--- src/rtl/fetch_trace_buf.sv ---
// -----------------------------------------------------------------------------
// fetch_trace_buf
//   Captures up to LANES fetched instructions per cycle into a DEPTH-entry
//   trace FIFO. Each offered entry gets a running sequence tag, so a consumer
//   can spot dropped entries as gaps in rd_seq. When the buffer cannot take
//   every offered entry, the lowest lanes win and the rest are dropped and
//   counted in a saturating 16-bit counter. The read side is show-ahead.
//
// Optional feature:
//   FETCH_TRACE_DISPLAY_EN  when defined, prints one line per accepted entry
//                           and one line per cycle that drops entries.
//                           Cycle behaviour is the same in both builds.
//
// Ports:
//   clk, rst_n      clock, asynchronous active-low reset
//   clr             synchronous flush; wins over push and pop in its cycle
//   cap_en          capture enable for all lanes
//   f_valid         per-lane fetch valid
//   f_pc, f_inst    packed per-lane PC / instruction, lane 0 in the LSBs
//   rd_valid        head entry available (count != 0)
//   rd_ready        consumer accepts head
//   rd_pc, rd_inst, rd_lane, rd_seq   head entry fields
//   count           occupancy
//   drop_cnt        saturating count of dropped entries
// -----------------------------------------------------------------------------
module fetch_trace_buf #(
  parameter int LANES  = 2,
  parameter int DEPTH  = 16,
  parameter int PC_W   = 64,
  parameter int INST_W = 32,
  parameter int SEQ_W  = 16,
  localparam int LANE_W = (LANES > 1) ? $clog2(LANES) : 1,
  localparam int CNT_W  = $clog2(DEPTH + 1)
) (
  input  logic                      clk,
  input  logic                      rst_n,
  input  logic                      clr,
  input  logic                      cap_en,
  input  logic [LANES-1:0]          f_valid,
  input  logic [LANES*PC_W-1:0]     f_pc,
  input  logic [LANES*INST_W-1:0]   f_inst,
  output logic                      rd_valid,
  input  logic                      rd_ready,
  output logic [PC_W-1:0]           rd_pc,
  output logic [INST_W-1:0]         rd_inst,
  output logic [LANE_W-1:0]         rd_lane,
  output logic [SEQ_W-1:0]          rd_seq,
  output logic [CNT_W-1:0]          count,
  output logic [15:0]               drop_cnt
);

  localparam int PTR_W = $clog2(DEPTH);
  // One extra bit so DEPTH+1 free slots and small lane sums never overflow.
  localparam int SUM_W = CNT_W + 1;

  logic [PC_W-1:0]   mem_pc   [DEPTH];
  logic [INST_W-1:0] mem_inst [DEPTH];
  logic [LANE_W-1:0] mem_lane [DEPTH];
  logic [SEQ_W-1:0]  mem_seq  [DEPTH];

  logic [PTR_W-1:0]  rd_ptr;
  logic [PTR_W-1:0]  wr_ptr;
  logic [SEQ_W-1:0]  seq_cnt;

  logic              pop;
  logic [SUM_W-1:0]  free_slots;
  logic [SUM_W-1:0]  acc_n;
  logic [SUM_W-1:0]  off_n;
  logic [SUM_W-1:0]  drop_n;
  logic [16:0]       drop_sum;
  logic [LANES-1:0]  lane_acc;
  logic [PTR_W-1:0]  lane_slot [LANES];
  logic [SEQ_W-1:0]  lane_seq  [LANES];

  assign rd_valid = (count != '0);
  assign pop      = rd_valid && rd_ready && !clr;

  // Walk the lanes in ascending order: every offered lane takes the next
  // sequence tag, and the first free_slots offered lanes are accepted into
  // consecutive write slots.
  always_comb begin
    // NOTE: every combinational output gets a default first so no path
    // leaves it unassigned and infers a latch.
    free_slots = SUM_W'(DEPTH) - SUM_W'(count) + SUM_W'(pop);
    acc_n      = '0;
    off_n      = '0;
    drop_n     = '0;
    lane_acc   = '0;
    for (int i = 0; i < LANES; i++) begin
      lane_slot[i] = '0;
      lane_seq[i]  = '0;
      if (cap_en && f_valid[i]) begin
        lane_seq[i] = seq_cnt + SEQ_W'(off_n);
        if (acc_n < free_slots) begin
          lane_acc[i]  = !clr;
          lane_slot[i] = wr_ptr + PTR_W'(acc_n);
          acc_n        = acc_n + SUM_W'(1);
        end else begin
          drop_n = drop_n + SUM_W'(1);
        end
        off_n = off_n + SUM_W'(1);
      end
    end
    drop_sum = {1'b0, drop_cnt} + 17'(drop_n);
  end

  always_ff @(posedge clk or negedge rst_n) begin
    // NOTE: sequential state uses non-blocking assignments so every register
    // samples the pre-edge values regardless of statement order.
    if (!rst_n) begin
      rd_ptr   <= '0;
      wr_ptr   <= '0;
      count    <= '0;
      seq_cnt  <= '0;
      drop_cnt <= '0;
    end else if (clr) begin
      rd_ptr   <= '0;
      wr_ptr   <= '0;
      count    <= '0;
      seq_cnt  <= '0;
      drop_cnt <= '0;
    end else begin
      // Power-of-two DEPTH: pointers wrap by natural overflow.
      rd_ptr   <= rd_ptr + PTR_W'(pop);
      wr_ptr   <= wr_ptr + PTR_W'(acc_n);
      count    <= CNT_W'(SUM_W'(count) + acc_n - SUM_W'(pop));
      seq_cnt  <= seq_cnt + SEQ_W'(off_n);
      drop_cnt <= drop_sum[16] ? 16'hFFFF : drop_sum[15:0];
    end
  end

  // NOTE: the entry storage has no reset; stale contents are unreachable
  // because the pointers and count are reset, and the read mux masks them.
  always_ff @(posedge clk) begin
    for (int i = 0; i < LANES; i++) begin
      if (lane_acc[i]) begin
        mem_pc[lane_slot[i]]   <= f_pc[i*PC_W +: PC_W];
        mem_inst[lane_slot[i]] <= f_inst[i*INST_W +: INST_W];
        mem_lane[lane_slot[i]] <= LANE_W'(i);
        mem_seq[lane_slot[i]]  <= lane_seq[i];
      end
    end
  end

  // Show-ahead head; forced to zero while empty so reset reads as all zeros.
  assign rd_pc   = rd_valid ? mem_pc[rd_ptr]   : '0;
  assign rd_inst = rd_valid ? mem_inst[rd_ptr] : '0;
  assign rd_lane = rd_valid ? mem_lane[rd_ptr] : '0;
  assign rd_seq  = rd_valid ? mem_seq[rd_ptr]  : '0;

`ifdef FETCH_TRACE_DISPLAY_EN
  always @(posedge clk) begin
    if (rst_n && !clr) begin
      for (int i = 0; i < LANES; i++) begin
        if (lane_acc[i])
          $display("%0t Fetch[%0d]: [%08x] %x", $time, i,
                   f_pc[i*PC_W +: PC_W], f_inst[i*INST_W +: INST_W]);
      end
      if (drop_n != '0)
        $display("%0t Fetch: %0d entries dropped", $time, drop_n);
    end
  end
`else
`endif

endmodule

--- config.mk ---
export PLATFORM = ihp-sg13g2
export DESIGN_NAME = fetch_trace_buf
export DESIGN_NICKNAME = d
export VERILOG_FILES = /design/src/rtl/fetch_trace_buf.sv
export SDC_FILE = /design/constraint.sdc
export NUM_CORES = 2
export LEC_CHECK = 0
export CAP_MARGIN = 10
export CORE_MARGIN = 20
export CORE_UTILIZATION = 52
export CTS_CLUSTER_DIAMETER = 30
export DETAILED_ROUTE_END_ITERATION = 12
export DONT_BUFFER_PORTS = 1
export MAX_ROUTING_LAYER = Metal4
export PLACE_DENSITY = 0.72
export SYNTH_ARGS = -nofsm -noshare
export SYNTH_HDL_FRONTEND = slang
export SYNTH_SLANG_ARGS = --single-unit
--- constraint.sdc ---
create_clock -name clk -period 3.3 [get_ports clk]
set_clock_uncertainty 0.1 [all_clocks]
set_input_delay 0.99 -clock clk [delete_from_list [all_inputs] [get_ports clk]]
set_output_delay 0.99 -clock clk [all_outputs]
set_load 0.01 [all_outputs]
==> run metrics <==
ANT nets after route 0; Initial Utilization 52.48%; Metal3 global-route usage 25.63%; synth warn 1; status complete, but fails checks; Area growth, synth to finish 26.02%; Ant. Diodes 0; slowest stage delay, CP 0.32 ns; Placed Instances 11.61k; Avg Cell Area, Syn 18.50 µm²; Cell Pwr Density 368.6 mW/mm²; layout net count 12.48k; number of synthesized register bits 1,853; Crit. End Element output pin; Vias 87.71k; r2r setup slk 0.40 ns; final wirelength 504.3 mm; Pwr Total 0.08323 W; hpwl dp 359.7 mm; critical-path cell list buf_16 > buf_8 > buf_4 > buf_1 > mux4_1 > mux4_1 > nor2b_1; layout cell share with drive strength beyond 1 12.04%; max-fanout violation count 1; final setup fails 0; GRT Total Usage 21.78%; clk sinks 1,853; CTS Buf Count 658; IO buf count 0; GR Layer Usage Metal4 1.527%; Top delay family on crit path multiplexers; leakage power 9245 nW; TAP cells 0; vias in the first global route 85.12k; final core occ 66.13%; Max-Cap Viols 0; CTS tree built; Yosys cell types 41; hold crit path type reg -> reg; Die W 627.0 µm; Top Usage Layer GRT Metal2; die footprint 0.3932 mm²; required time worst endpoint 2.21 ns; cell taking the most area after synthesis dfrbpq_1; RSZ-0062 raised after global routing false; fin crit share 94.45%; first-pass GRT wire length 724.5 mm; Primary FF master, synth dfrbpq_1; largest net degree at the start of global routing 48; Crit path buffers/inverters 4; Rel. slew slack 78.58%; number of hold buffers added after CTS 0; Pre-antenna DRT Iters 5; clock root cell buf_16; final period demand of the worst path 3.117 ns; GPL Wtd Cong 0.6508; critical path's slowest cell mux4_1; final cell count without fillers 12.62k; Area contributors post-synth dfrbpq_1 (51%), mux4_1 (12%), a22oi_1 (10%), nand2_1 (8.6%), o21ai_1 (4.1%); Residual DRC 0; DR vias/cell 6.952; synthesized cell area 0.1792 mm²; post-route setup TNS 0 ns; post-synth top area share 50.68%; sequential fraction of the synthesis area 50.68%; Metal2 Use GR 37.28%; wire per inst 39.97 µm; Top cell by count, worst path mux4_1; core area 0.3414 mm²; worst slew pin tran 0.5371 ns; Highest Clock Rate 0.3208 GHz; Slew Viols, Final 0; Die Ht 627.0 µm; failing checks fanout limit; worst setup margin 0.1831 ns; Arr. time, crit path 2.03 ns; CTS Buffer Depth 4; Clock Pin Slew Worst Setup and Hold Paths 0.02 ns; number of H-tree levels 7; Hold Fails Final Rpt 0; Rows 154; Max VDD drop 13.52 mV; Cells after Synth 9,686; Worst-Skew Late Latency 0.47 ns; initial antenna violation count 1; violation count after the first detailed-route iteration 7,481; Congestion Overflow GR 0; worst setup path class reg -> out; CP Launch Type register; Top Ports 334; crit path max fanout 8; pre-CTS setup slack -0.1086 ns
final timing paths:
| kind | startpoint | end | cells past startpoint |
|---|---|---|---|
| max in group asynchronous | rst_n | seq_cnt[6] | 0 |
| max | rd_ptr[2] | rd_pc[55] | 7 |
| min | mem_seq[10][3] | mem_seq[10][3] | 2 |
| min reg2reg | mem_seq[10][3] | mem_seq[10][3] | 2 |
| max reg2reg | count[0] | mem_pc[9][50] | 12 |
| min in group asynchronous | rst_n | drop_cnt[12] | 0 |
routing by layer:
metal	wire, µm	up-vias
Metal1	-	39960
Metal2	231400	42160
Metal3	225800	5591
Metal5	0	-
Metal4	47050	0
flip-flops by register name, indices dropped and copies added (netlist names):
name / count
seq_cnt: 16
mem_lane: 16
mem_seq: 256
drop_cnt: 16
wr_ptr: 4
rd_ptr: 4
mem_pc: 1024
count: 5
mem_inst: 512
placed cells by master (no fill, tap or decap), drive strengths merged, types with 3 or more instances in the layout:
master  Yosys  routed
nand2b     21      21
a22oi    1727    1727
or4         3       3
mux4      565     565
nand3      21      21
and3       15      15
nor2      103     103
tiehi       1    1808
inv       661     932
and4        5       5
nand2    2130    2130
a21o       24      24
xnor2      24      24
a221oi     17      17
dfrbpq   1853    1853
o21ai     810     810
nor3       22      22
and2       40      40
buf      1342    2194
a21oi      76      76
or2         9       9
mux2       48      48
nand4      15      15
nor2b     120     120
nor4        3       3
or3         3       3
xor2       27      27
metrics by stage:
stage,hold slack (ns),instance area [µm²]
after floorplan,0.1605,192300
after global placement,0.1741,192200
after detailed placement,0.1777,192200
after CTS,0.1829,225800
after global routing,0.1882,225800
final,0.1818,225800
layout make-up:
type / instances / area [µm²]
repair buffers: 1467 / 15340
multi-input cells: 5829 / 69490
clock buffers: 727 / 31690
fillers: 14940 / 115600
clock inverters: 271 / 1780
inverters: 661 / 3602
tie cells: 1808 / 13120
flip-flops and latches: 1853 / 90780
cells in the mapped netlist, drive strengths merged (22+ instances only):
cell    number
buf       1342
nor3        22
dfrbpq    1853
nand2     2130
nor2       103
o21ai      810
xor2        27
a22oi     1727
a21oi       76
mux4       565
mux2        48
a21o        24
xnor2       24
inv        661
nor2b      120
and2        40
kinds of logic after synthesis:
logic type	after synthesis	synth area share, %
compound gates	2654	15.27
simple gates	2511	10.57
buf+inv	2003	10.56
flops	1853	50.68
mux	613	12.50
xor+xnor	51	0.4133
other cells	1	0.004052
worst register-to-register path, stage delays in order (launching register included):
cell,delay [ns]
dfrbpq_1,0.28
buf_1,0.22
inv_2,0.15
nor4_2,0.25
or2_1,0.19
a221oi_1,0.13
buf_1,0.20
buf_1,0.13
a21oi_1,0.42
buf_4,0.30
buf_1,0.24
nand2_1,0.13
nand2_1,0.06
timing repair:
item	in CTS	in global routing
gates resized for setup	23	12
endpoints found under the setup margin	111	22
setup buffers	5	0
where the power goes:
group | switching (W) | internal, W
clock | 0.0111 | 0.0310
sequential | 0.00123 | 0.0339
combinational | 0.00316 | 0.00296
Power figures use the tool's default switching activity.
